<file path="config.mk">
export PLATFORM = ihp-sg13g2
export DESIGN_NAME = ca_row_updater
export DESIGN_NICKNAME = d
export VERILOG_FILES = /design/src/rtl/ca_pkg.sv /design/src/rtl/ca_row_updater.sv
export SDC_FILE = /design/constraint.sdc
export NUM_CORES = 1
export LEC_CHECK = 0
export BUFFER_PORTS_ARGS = -buffer_cell sg13g2_buf_1
export CORE_MARGIN = 20
export CORE_UTILIZATION = 30
export CTS_BUF_LIST = sg13g2_buf_8
export DETAILED_ROUTE_END_ITERATION = 6
export PLACE_DENSITY_LB_ADDON = 0.15
export SYNTH_ARGS = -nofsm -noshare
export SYNTH_HDL_FRONTEND = slang
export SYNTH_SLANG_ARGS = --single-unit
</file>
<file path="constraint.sdc">
create_clock -name clk -period 4.4 [get_ports clk]
set_clock_uncertainty 0.2 [all_clocks]
set_input_delay 1.32 -clock clk [delete_from_list [all_inputs] [get_ports clk]]
set_output_delay 1.32 -clock clk [all_outputs]
set_load 0.02 [all_outputs]
</file>
<file path="src/rtl/ca_pkg.sv">
// ca_pkg: rule-signal codes, updater FSM states and the per-cell code application function.
// Shared by the per-cell signal generation logic and the row updater.
package ca_pkg;
  localparam logic [1:0] SIG_HOLD = 2'b00;
  localparam logic [1:0] SIG_CLR  = 2'b01;
  localparam logic [1:0] SIG_SET  = 2'b10;
  localparam logic [1:0] SIG_BAD  = 2'b11;
  typedef enum logic [1:0] {ST_IDLE, ST_APPLY, ST_COMMIT} state_t;
  function automatic logic apply_sig(input logic old_bit, input logic [1:0] code);
    return code == SIG_CLR ? 1'b0 : code == SIG_SET ? 1'b1 : old_bit;
  endfunction
endpackage

</file>
<file path="src/rtl/ca_row_updater.sv">
// ca_row_updater: applies serially delivered per-cell rule codes to a shadow row and commits it atomically.
// Ports: clk/rst (async active-high); load/load_data seed the row in IDLE; start begins a generation;
// abort cancels it; sig_valid/signal/sig_ready is the per-cell code handshake for cell cur_idx;
// row_state is the committed row; busy, done (one-cycle pulse), gen_count and sticky err report status.
module ca_row_updater
  import ca_pkg::*;
#(
  parameter int WIDTH = 16,
  parameter int GEN_W = 16,
  localparam int IDX_W = $clog2(WIDTH)
) (
  input  logic             clk,
  input  logic             rst,
  input  logic             load,
  input  logic [WIDTH-1:0] load_data,
  input  logic             start,
  input  logic             abort,
  input  logic             sig_valid,
  input  logic [1:0]       signal,
  output logic             sig_ready,
  output logic [IDX_W-1:0] cur_idx,
  output logic [WIDTH-1:0] row_state,
  output logic             busy,
  output logic             done,
  output logic [GEN_W-1:0] gen_count,
  output logic             err
);
  state_t           state_q, state_d;
  logic [WIDTH-1:0] row_q, row_d, shadow_q, shadow_d;
  logic [IDX_W-1:0] idx_q, idx_d;
  logic [GEN_W-1:0] gen_q, gen_d;
  logic             done_q, done_d, err_q, err_d, last;
  assign last = idx_q == IDX_W'(WIDTH - 1);
  always_comb begin
    state_d  = state_q;
    row_d    = row_q;
    shadow_d = shadow_q;
    idx_d    = idx_q;
    gen_d    = gen_q;
    err_d    = err_q;
    done_d   = 1'b0;
    if (state_q == ST_IDLE) begin
      if (load) begin
        row_d = load_data;
        err_d = 1'b0;
      end else if (start) begin
        shadow_d = row_q;
        idx_d    = '0;
        state_d  = ST_APPLY;
      end
    end else if (abort) begin
      // abort wins over a same-cycle transfer or commit
      state_d = ST_IDLE;
      idx_d   = '0;
    end else if (state_q == ST_APPLY) begin
      if (sig_valid) begin
        shadow_d[idx_q] = apply_sig(shadow_q[idx_q], signal);
        err_d   = err_q | (signal == SIG_BAD);
        idx_d   = last ? '0 : idx_q + 1'b1;
        state_d = last ? ST_COMMIT : ST_APPLY;
      end
    end else begin
      row_d   = shadow_q;
      gen_d   = gen_q + 1'b1;
      done_d  = 1'b1;
      state_d = ST_IDLE;
    end
  end
  always_ff @(posedge clk or posedge rst) begin
    if (rst) begin
      state_q  <= ST_IDLE;
      row_q    <= '0;
      shadow_q <= '0;
      idx_q    <= '0;
      gen_q    <= '0;
      done_q   <= 1'b0;
      err_q    <= 1'b0;
    end else begin
      state_q  <= state_d;
      row_q    <= row_d;
      shadow_q <= shadow_d;
      idx_q    <= idx_d;
      gen_q    <= gen_d;
      done_q   <= done_d;
      err_q    <= err_d;
    end
  end
  assign sig_ready = state_q == ST_APPLY;
  assign busy      = state_q != ST_IDLE;
  assign cur_idx   = idx_q;
  assign row_state = row_q;
  assign gen_count = gen_q;
  assign done      = done_q;
  assign err       = err_q;
endmodule

</file>
==> results.md, run 1 <==
- The run finished with clean final reports.
- The initial utilization of the core area, before any placement, comes to 30.9%.
- The startpoint identified for the worst hold timing path is gen_count[15].
- The worst setup path is launched from a primary input.
- The share of total power dissipated in the clock network is 19.2%.
- The worst register-to-register path has a depth of 8.
- Summed over all nets, the switching power comes to 0.318 mW.
- The number of vias after detailed routing is 2503.
- After legalization and detailed placement, the total HPWL measured 9800 um.
- The TritonCTS clock tree is done.
- The die boundary height is 176 um.
- The total overflow reported by the global router is 0.
- At the pin with the least slew margin, the transition time is 0.258 ns.
- Prior to clock tree synthesis, the placed netlist has a worst setup slack of 1.65 ns.
- The worst voltage drop across the vdd grid is 2.02 mV.
- The share of total power dissipated in combinational logic is 18.2%.
- The setup slack of the critical path after layout is 1.86 ns.
- The number of clock sinks seen by CTS is 56.
- For this run, the number of Yosys warnings is 1.
- The final critical path takes up 57.7% of the cycle.
- Relative to the synthesized area, the layout overhead comes to 12.8%.
- Dividing the detail-routed via count by the number of cells gives 6.45.
- The final hold violation count is 0.
- The reg-to-reg startpoint is cur_idx[2].
- The buffer depth of the longest clock path is 2.
- The endpoint with the worst hold slack is gen_count[15].
- Setup violations remaining at the end of the flow were counted as 0.
- By count the netlist is led by dfrbpq_1, o21ai_1, mux2_1, nand4_1.
- dfrbpq_1 takes more of the synthesized area than any other cell.
- After detailed routing, the number of remaining DRC violations is 0.
- The number of antenna-violating nets in the routed design is 0.
- The post-synthesis cell type count is 32.
- Once the clock tree was built, the resizer swapped 0 gates to a different size.
- The proportion of layout cells with a drive suffix above 1 is 3.35%.
- The clock-pin slew reported for the worst setup and hold paths after clock tree synthesis is 0.03 ns.
- The die is 176 um wide.
- The clock insertion delay at the later pin of the skew report is 0.18 ns.
- The number of max-fanout violations in the final report is 0.
- The final critical-path required period is 2.54 ns.
- The count of standard-cell rows is 35.
- Dividing the detail-routed wire length by the instance count gives 31.2 um.
- Wire segments on Metal4 add up to 257 um in the final route.
- The sum of negative setup slack is 0 ns.
- The signal arrival time at the worst endpoint is 2.40 ns.
- The number of pins with negative max-slew slack in the final report came to 0.
- The total clock buffers created by CTS is 9.
- Internal power comes to 1.09 mW.
- The worst reg-to-reg setup slack is 2.37 ns.
- In this run the tightest slew margin relative to its limit is 89.7%.
- Based on the critical path, the design can be clocked at up to 0.394 GHz.
- The floorplan die area is 30900 sq um.
- The hold path depth is 1.
- The via count of the first global-routing pass was 2686.
- The first detailed-routing pass took 4 iterations.
- After synthesis, the largest area contributor takes up 49.6% of total cell area.
- The count of buffers added on input and output ports is 63.
- In this run the worst hold path is classified as flop to flop.
- The sequential area share after synthesis is 49.6%.
- The total power draw is 1.41 mW.
- The tree is rooted in a buf_8.
- The worst endpoint required time is 4.26 ns.
- Across every metal layer, demand over resource in global routing totals 5.41%.
- The most used flip-flop cell after synthesis is dfrbpq_1.
- Per report_power, the sequential group accounts for 62.6% of the total.
- Max-cap violations in this run came to 0.
- After technology mapping, the gate count stands at 303.
- The Metal2 wire length is 6050 um.
- The floorplan step defined a core boundary enclosing 17900 sq um.
- The post-synthesis instance area is 5530 sq um.
- The post-synthesis register bit count is 56.
- The category of the most critical setup path is primary input to flop.
- The buffers inserted during post-CTS setup optimization is 0.
- For this block, the routed nets add up to 12100 um of wire.
- In this run the static leakage power is 748 nW.
- In the post-synthesis netlist, the cell with the most instances is dfrbpq_1.
- The nature of the critical path endpoint is a flop.
- The number of tap cells added at floorplan is 0.
- The detailed router used layers up to and including Metal4.
- Of all nets on the critical path, the largest fanout is 8.
- The average footprint of a synthesized cell is 18.3 sq um.
- Sorting the synthesized cells by area gives the leading types as dfrbpq_1, mux2_1, o21ai_1, nand4_1, a22oi_1.
- The Metal3 wire length is 5780 um.
- The filler cell count in the final layout is 1188.
- The number of antenna violations at the first check in global routing is 0.
- The violation count after the first detailed-route iteration is 161.
- Entering global routing, the biggest net connects 9 pins.
- At the end of routability-driven placement, the weighted congestion stood at 0.512.
- The ratio of total power to cell area is 226 nW/um^2.
- The net count of the mapped netlist is 327.
- The number of antenna diodes in the final layout is 0.
- The proportion of total power due to net switching is 22.5%.
- The I/O pin count is 64.
- Setup repair after global routing left no endpoint under its margin.
- The final net count is 414.
- The endpoint of the worst-slack reg-to-reg timing path is shadow_q[1].
- The wire length of the first global-routing pass is 18700 um.
- Hold repair after CTS inserted 0 buffers.
- The H-tree was split into 3 levels.
-- sequential cells by signal (all words and copies together) (netlist names) --
register and cells:
err 1, gen_count 16, shadow_q 16, state_q 2, cur_idx 4, row_state 16, done 1
-- worst max-delay path: stages --
cell      delay (ns)
buf_1           0.13
nand3b_1        0.23
nor4_2          0.25
and2_1          0.21
nand4_1         0.15
xnor2_1         0.11
-- worst max-delay path by stage --
stage / start / endpoint / slack [ns] / depth (start not counted)
4_1_cts: abort / gen_count[15] / 1.85 / 6
6_report: abort / gen_count[15] / 1.86 / 6
3_5_place_dp: abort / gen_count[15] / 1.65 / 6
3_3_place_gp: abort / gen_count[15] / 1.66 / 6
2_1_floorplan: rst / cur_idx[0] / 1.69 / 1
5_1_grt: abort / gen_count[15] / 1.78 / 6
-- power by group through the flow --
stage	clock network (mW)	registers (mW)	logic [mW]
2_1_floorplan	0	0.899	0.164
3_5_place_dp	0	0.895	0.261
5_1_grt	0.296	0.897	0.287
6_report	0.272	0.884	0.257
4_1_cts	0.281	0.888	0.262
3_3_place_gp	0	0.893	0.259
-- metal layers --
layer | track usage [%] | vias to the layer above
Metal1 | - | 1324
Metal2 | 12.9 | 1136
Metal4 | 0 | 0
Metal5 | 0 | -
Metal3 | 9.14 | 43
-- cell usage in the layout, fill, tap and decap left out, drive strengths merged --
cell type / n
and2: 4
or3: 1
nand3: 18
nand3b: 2
a21o: 1
or2: 2
a22oi: 18
buf: 107
inv: 12
mux2: 35
nand2: 18
xnor2: 10
and4: 1
a21oi: 5
mux4: 3
xor2: 6
dfrbpq: 56
a221oi: 2
nor3: 4
o21ai: 36
and3: 2
nor2b: 3
nor4: 3
nor2: 11
nand2b: 6
nand4: 22
-- cell families (layout without fill, tap and decap cells) --
kind of cell / after synthesis / count (layout) / share of synthesized area, %
flops: 56 / 56 / 49.6
buf+inv: 34 / 119 / 5.12
compound gates: 62 / 62 / 11.1
simple gates: 97 / 97 / 16.5
xor+xnor: 16 / 16 / 4.20
mux: 38 / 38 / 13.5
-- final cells by class --
| cell class | instances | area (sq um) | share of cell area [%] |
|---|---|---|---|
| Clock buffer | 9 | 212 | 3.40 |
| Inverter | 12 | 65.3 | 1.05 |
| Sequential cell | 56 | 2740 | 44.0 |
| Multi-Input combinational cell | 213 | 2510 | 40.2 |
| Timing Repair Buffer | 98 | 713 | 11.4 |
-- metrics by stage --
step | hold WS (ns) | cells | area, sq um | utilization (%)
2_1_floorplan | 0.0929 | 303 | 5530 | -
3_3_place_gp | 0.0771 | 379 | 6030 | 33.7
3_5_place_dp | 0.0727 | 379 | 6030 | 33.7
4_1_cts | 0.0814 | 388 | 6240 | 34.9
5_1_grt | 0.0884 | 388 | 6240 | 34.9
6_report | 0.0774 | 388 | 6240 | 34.9
Note: power is estimated with default switching activity, not from simulation.
==> run 2: changes to the inputs <==
clock period = 2.42 ns   (was 4.4 ns; I/O delays follow)
==> run 2 against run 1 <==
Effect of this change:
- largest cell class unchanged
- final cell count is 2.8% higher
- first-iteration DRC count down 16%
- sequential power grew 82%
- critical endpoint is now shadow_q[0]
- die area is the same
- utilization increased by 0.49 points
- via count rose by 2.6%
- clock-buffer cell count did not move
- sequential share of layout area is 0.60 points lower
==> results.md, run 2 (synthesis results as in run 1) <==
- The initial standard-cell utilization of the core is 30.9%.
- The wire-length estimate of the detail-placed layout is 9990 um.
- In the post-route analysis, the smallest setup slack over all paths is 0.494 ns.
- The clock-pin slew reported for the worst setup and hold paths after clock tree synthesis is 0.03 ns.
- The most frequent standard cell in the layout excluding fill and tap cells is buf_1.
- The Metal3 wire length is 5940 um.
- The number of clock sinks seen by CTS is 56.
- The floorplan step defined a core boundary enclosing 17900 sq um.
- The Metal2 wire length is 6180 um.
- Headroom to the max-slew limit came out at 89.6%.
- The final critical-path required period is 1.93 ns.
- The number of gates given a new drive strength after cts is 0.
- The number of clock buffers added by TritonCTS is 9.
- The largest single stage delay on the critical path is 0.20 ns.
- The number of tap cells added at floorplan is 0.
- Along the worst path, the maximum fanout reaches 8.
- The count of placed standard cells including taps is 390.
- In the global route stage, overall resource usage came out at 5.57%.
- The number of pins with negative max-slew slack in the final report is 0.
- The run finished with clean final reports.
- The die is 176 um tall.
- The die width is 176 um.
- The final hold violation count is 0.
- The worst endpoint required time is 2.27 ns.
- The maximum frequency from static timing analysis is 0.519 GHz.
- The via count of the first global-routing pass is 2763.
- After detailed routing, the number of remaining DRC violations is 0.
- For the worst flop-to-flop path, the logic depth is 7.
- Summed over all failing endpoints, the final setup total negative slack is 0 ns.
- The count of TritonRoute iterations in the first routing pass is 4.
- The largest individual stage delay along the critical path comes from the cell buf_1.
- The multi-input combinational cell area is 2510 sq um.
- The number of vias per cell is 6.44.
- The H-tree level count is 3.
- The most prevalent standard cell on the critical path is buf_1.
- The worst setup path is captured at a flop.
- The pin count of the biggest net entering global routing is 9.
- The post-detailed-route wirelength per cell is 30.9 um.
- At the later pin of the worst-skew pair, clock insertion delay measures 0.18 ns.
- The number of max-capacitance violations reported is 0.
- The final net count is 425.
- The area growth from synthesis to layout is 14.4%.
- For the worst setup path, the data arrival time is 1.78 ns.
- The critical path in this run is classified as primary input to flop.
- The area of all sequential standard cells is 2740 sq um.
- The wire length of the first global-routing pass is 19200 um.
- The violation count after the first detailed-route iteration is 135.
- The repair_antennas step left the layout with diodes totalling 0.
- The floorplan step defined a die boundary enclosing 30900 sq um.
- Summed over all nets, wire length on Metal4 after detailed routing comes to 206 um.
- Traced cell by cell, the critical path runs through buf_1 > nand2b_1 > o21ai_1 > buf_1 > buf_1 > nand4_1 > a22oi_1 > o21ai_1.
- The leakage power of the design is 747 nW.
- After detailed placement, the total cell area comes to 6120 sq um.
- The worst-case IR drop observed on VDD is 5.49 mV.
- Cells fill 35.3% of the core in the end.
- The buffer depth of the longest clock path is 2.
- The library cells used most frequently in the layout, excluding fill and tap cells, are buf_1, dfrbpq_1, o21ai_1.
- The I/O pin count is 64.
- The proportion of layout cells with a drive suffix above 1 is 3.51%.
- Setup violations remaining at the end of the flow were counted as 0.
- STA classifies the critical path startpoint as a primary input.
- The hold path depth is 1.
- The final route contains 2569 vias.
- The classification of the worst-slack hold path is flop to flop.
- The total power draw is 2.58 mW.
- Summing all non-filler instances in the final layout gives an area of 6330 sq um.
- The post-route fraction of the period consumed by the critical path is 79.6%.
- The placement-stage worst setup slack is 0.289 ns.
- Dividing total power by cell area gives a power density of 407 nW/um^2.
- The last weighted congestion value of the routability-driven placer is 0.509.
- The number of max-fanout violations in the final report was 0.
- The clock root buffer is buf_8.
- Wires add up to 12300 um.
- The total overflow reported by the global router is 0.
- The number of antenna violations at the first check in global routing came to 0.
- The tightest hold margin is 0.0766 ns.
- The filler cell count in the final layout is 1170.
- Setup repair after global routing left no endpoint under its margin.
- The number of antenna-violating nets in the routed design is 0.
- The count of standard-cell rows is 35.
- The number of buffers inserted for hold repair after clock tree synthesis is 0.
- The transition at the pin with the smallest max-transition slack is 0.262 ns.
- In this run the tool buffered the top-level ports with 63 buffer cells.
- The buffers inserted during post-CTS setup optimization is 0.
- Once layout is complete, the cells apart from fillers number 399.
- TritonCTS built the clock tree.
[run 2: cell types whose count changed in the layout (fill, tap and decap cells not counted), sizes merged]
cell and delta:
buf +11
[run 2: path summary, 6_finish.rpt]
kind                                from       endpoint  slack (ns)
setup / recovery                    load    shadow_q[0]        0.49
hold / removal             gen_count[15]  gen_count[15]        0.08
setup reg to reg              cur_idx[2]    shadow_q[3]        0.72
hold reg to reg            gen_count[15]  gen_count[15]        0.08
max in group asynchronous            rst    shadow_q[7]        0.90
min in group asynchronous            rst    shadow_q[0]        0.70
[run 2: worst max-delay path, delay by kind of cell]
family          cells  cell delay, ns
buf+inv             3            0.48
compound gates      3            0.31
simple gates        2            0.26
[run 2: layout make-up]
cell class | count | share of cell area, %
repair buffers | 109 | 12.6
multi-input cells | 213 | 39.6
flip-flops and latches | 56 | 43.3
clock buffers | 9 | 3.35
inverters | 12 | 1.03
[run 2: power breakdown]
| group | total (mW) | switching (mW) | internal, mW |
|---|---|---|---|
| clock | 0.495 | 0.220 | 0.274 |
| combinational | 0.473 | 0.258 | 0.215 |
| sequential | 1.61 | 0.105 | 1.51 |
[run 2: routing by layer]
metal | vias up | share of wire (%) | global-route usage [%]
Metal1 | 1350 | - | -
Metal3 | 53 | 48 | 9.50
Metal5 | - | 0 | 0
Metal4 | 0 | 1.7 | 0
Metal2 | 1166 | 50 | 13.2
==> run 3: changes to the inputs <==
ABC_AREA = 1   (was default)
clock period = 1.88 ns   (was 2.42 ns; I/O delays follow)
==> run 3 against run 2 <==
Effect of this change:
- combinational power increased to 3.1 times the previous value
- hold slack improved by 0.014 ns
- sequential power increased by 43%
- power increased by 71%
- clock power increased by 31%
- final area increased by 3.6%
- non-clock buffer count increased by 3
- die area increased by 2.2%
==> results.md, run 3 <==
- The flow ran to the end, and the final reports show no timing, DRC or antenna violations.
- The Metal3 wire length is 6200 um.
- At the end of routability-driven placement, the weighted congestion stood at 0.487.
- Entering global routing, the biggest net connects 9 pins.
- The cell class contributing the biggest share of worst-path delay is compound AO/OA/AOI/OAI gates.
- The total half-perimeter wirelength after legalization and detailed placement is 10300 um.
- Across all hold checks on the routed design, the worst slack comes to 0.0903 ns.
- Pin placement for this block handled 64 I/O pins.
- The post-synthesis register bit count is 56.
- The largest stage delay on the critical path is 0.21 ns.
- The main combinational cell family by area after synthesis is simple AND/OR/NAND/NOR gates.
- The number of nets in the synthesized netlist is 417.
- The worst path meets setup with 0.261 ns of slack.
- For the worst-skew pair, the clock arrives at the later sink with an insertion delay of 0.18 ns.
- The tightest min-delay check is of the flop to flop type.
- The DRC violation count after routing is 0.
- The tool flagged a number of max-cap violations equal to 0.
- Traced cell by cell, the critical path runs through buf_1 > inv_1 > a21oi_1 > o21ai_1 > nor2b_2 > buf_2 > nand2_1 > a21oi_1 > a21oi_1.
- In this run the worst path has a maximum fanout of 8.
- IR analysis of the VDD net gives a maximum drop of 5.25 mV.
- The biggest area contributor in the post-synthesis netlist is dfrbpq_1.
- Including well taps, the total number of placed cells is 485.
- The via count of the first global-routing pass is 3122.
- The post-route fraction of the period consumed by the critical path is 86.1%.
- The number of buffers and inverters on the critical path is 3.
- The synthesized netlist cell count is 393.
- Total power for the finished layout comes to 4.42 mW.
- The number of antenna violations at the first check in global routing came to 0.
- For this block, wires on Metal2 add up to 6550 um.
- Measured in cells, the most critical reg-to-reg path has a length of 11.
- The number of gates given a new drive strength after cts is 0.
- The maximum frequency from static timing analysis is 0.618 GHz.
- The area share of xor/xnor cells in the synthesized design is 2.80%.
- The portion of synthesized area spent on multiplexers is 0%.
- In this run the power density over the cells is 674 nW/um^2.
- The total overflow reported by the global router is 0.
- The layout overhead on the synthesized area is 15.2%.
- The worst setup path is captured at a flop.
- For this run, the number of Yosys warnings is 1.
- Global routing used 5.66% of the available tracks.
- The worst setup path is launched from a primary input.
- The final hold violation count is 0.
- For this run, the leading register cell type out of synthesis is dfrbpq_1.
- The sequential area share after synthesis is 48.2%.
- After synthesis, the mean cell area works out to 14.5 sq um.
- The violation count after the first detailed-route iteration is 97.
- The sum of negative setup slack is 0 ns.
- After detailed routing, the number of vias per cell comes to 5.93.
- The final net count is 520.
- The endpoint with the worst hold slack is err.
- TritonCTS built the clock tree.
- The final non-filler cell area is 6560 sq um.
- The area fraction in compound gates after synthesis is 17.7%.
- The post-synthesis cell type count is 23.
- The number of clock sinks seen by CTS is 56.
- The buffer depth of the longest clock path is 2.
- The final standard cell utilization of the core is 36.1%.
- Setup repair after global routing left no endpoint under its margin.
- Among the stages of the critical path, the cell type that occurs most often is a21oi_1.
- Hold repair after CTS inserted 0 buffers.
- The wire length of the first global-routing pass is 20200 um.
- The total clock buffers created by CTS is 9.
- The clock root buffer is buf_8.
- The number of port buffers is 63.
- The floorplan die area is 31600 sq um.
- Ranked by total cell area, the synthesized netlist is headed by dfrbpq_1, a21oi_1, o21ai_1, nand2_1, nand3_1.
- The initial standard-cell utilization of the core is 31.3%.
- The post-synthesis instance area is 5690 sq um.
- The H-tree level count is 3.
- Setup violations remaining at the end of the flow were counted as 0.
- The cell with the biggest individual delay on the critical path is nor2b_2.
- For flop-to-flop paths, the worst setup slack is 0.33 ns.
- The basic-gate share of the synthesized area counting and, or, nand and nor cells is 25.0%.
- The origin of the worst min-delay path is err.
- The final standard cell count with taps included and fillers excluded is 494.
- The wire length after detailed routing is 12900 um.
- The number of tap cells added at floorplan is 0.
- The number of vias after detailed routing is 2928.
- The count of nets left with antenna violations once routing finished came out at 0.
- The count of standard-cell rows is 35.
- The routed design uses 100 um of Metal4 wire.
- The clock-pin slew reported for the worst setup and hold paths after clock tree synthesis is 0.03 ns.
- The startpoint identified for the worst register-to-register timing path is cur_idx[1].
- Once the clock tree was built, the setup fixing pass inserted 0 buffers.
- At the placement stage, the worst setup path has a slack of 0.0953 ns.
- The worst endpoint required time is 1.74 ns.
- The most frequent standard cell in the layout excluding fill and tap cells is buf_1.
- The leakage power of the design is 745 nW.
- Counting the fill cells in the layout gives 1209.
- In this run the cell area measured after placement is 6350 sq um.
- The total area inside the core boundary comes to 18200 sq um.
- In this run the biggest area consumer among cell types represents 48.2% of the synthesized area.
- The proportion of layout cells with a drive suffix above 1 is 6.88%.
- Among all cell types in the netlist, the one instantiated most often is a21oi_1.
- In this run the critical register-to-register path is captured at shadow_q[12].
- In the layout the commonest cells are buf_1, a21oi_1, dfrbpq_1.
- The number of pins with negative max-slew slack in the final report is 0.
- The worst hold path passes through 2 cells.
- The setup path with the least slack is of type primary input to flop.
- The post-detailed-route wirelength per cell is 26.0 um.
- The die is 178 um wide.
- The number of diodes is 0.
- At the pin with the least slew margin, the transition time is 0.242 ns.
- The routed design could run at a clock period as short as 1.62 ns.
- The commonest cells after synthesis are a21oi_1, dfrbpq_1, nand2_1, o21ai_1, nor2_1.
- The die boundary height is 178 um.
- The first detailed-routing pass took 4 iterations.
- The worst-case headroom to the max-slew limit is 90.3%.
- The signal arrival time at the worst endpoint is 1.47 ns.
- The number of max-fanout violations in the final report is 0.
run 3: cell types whose count changed in the layout (fill, tap and decap cells not counted), sizes merged, moves of 5 or more:
cell    previous run  this run
a21oi              5        68
mux2              35         0
nor2              11        39
nand2             18        44
nand4             22         5
inv               12        28
nor3               4        19
a22oi             18         4
nand3             18        32
nand2b             6        19
nor2b              3         9
xor2               6         1
run 3: worst max-delay path by stage:
stage,cells past startpoint,to,from
finish,9,shadow_q[1],sig_valid
global placement,9,shadow_q[14],sig_valid
CTS,9,shadow_q[1],sig_valid
floorplan,8,gen_count[15],abort
detailed placement,9,shadow_q[3],sig_valid
global route,10,shadow_q[9],cur_idx[0]
run 3: power by group:
group,switching [mW],internal [mW]
clock network,0.296,0.353
logic,0.974,0.485
registers,0.215,2.10
run 3: area by class of cell:
class | count | area, sq um | share of cell area, %
Sequential cell | 56 | 2740 | 41.8
Multi-Input combinational cell | 289 | 2590 | 39.5
Timing Repair Buffer | 112 | 851 | 13.0
Clock buffer | 9 | 212 | 3.24
Inverter | 28 | 161 | 2.46
run 3: routing by layer:
metal   global-route usage [%]  share of wire, %  up-vias
Metal4                       0              0.78        2
Metal3                    9.80                48       27
Metal5                       0            0.0078        -
Metal2                    13.2                51     1316
Metal1                       -                 -     1583
run 3: cells by family (layout without fill, tap and decap cells):
logic type,after synthesis,after routing
AO/OA/AOI/OAI,110,110
XOR/XNOR,11,11
buffers and inverters,48,149
flip-flops,56,56
AND/OR/NAND/NOR,168,168
run 3: worst reg2reg max path, stage by stage (launching register included):
cell,delay (ns)
dfrbpq_1,0.28
buf_1,0.17
nor2_2,0.07
nand2_1,0.04
nand2_1,0.05
nor2_1,0.07
nor2_1,0.04
nor2_1,0.07
nand3_1,0.13
buf_1,0.19
nand3_1,0.08
a21oi_1,0.06
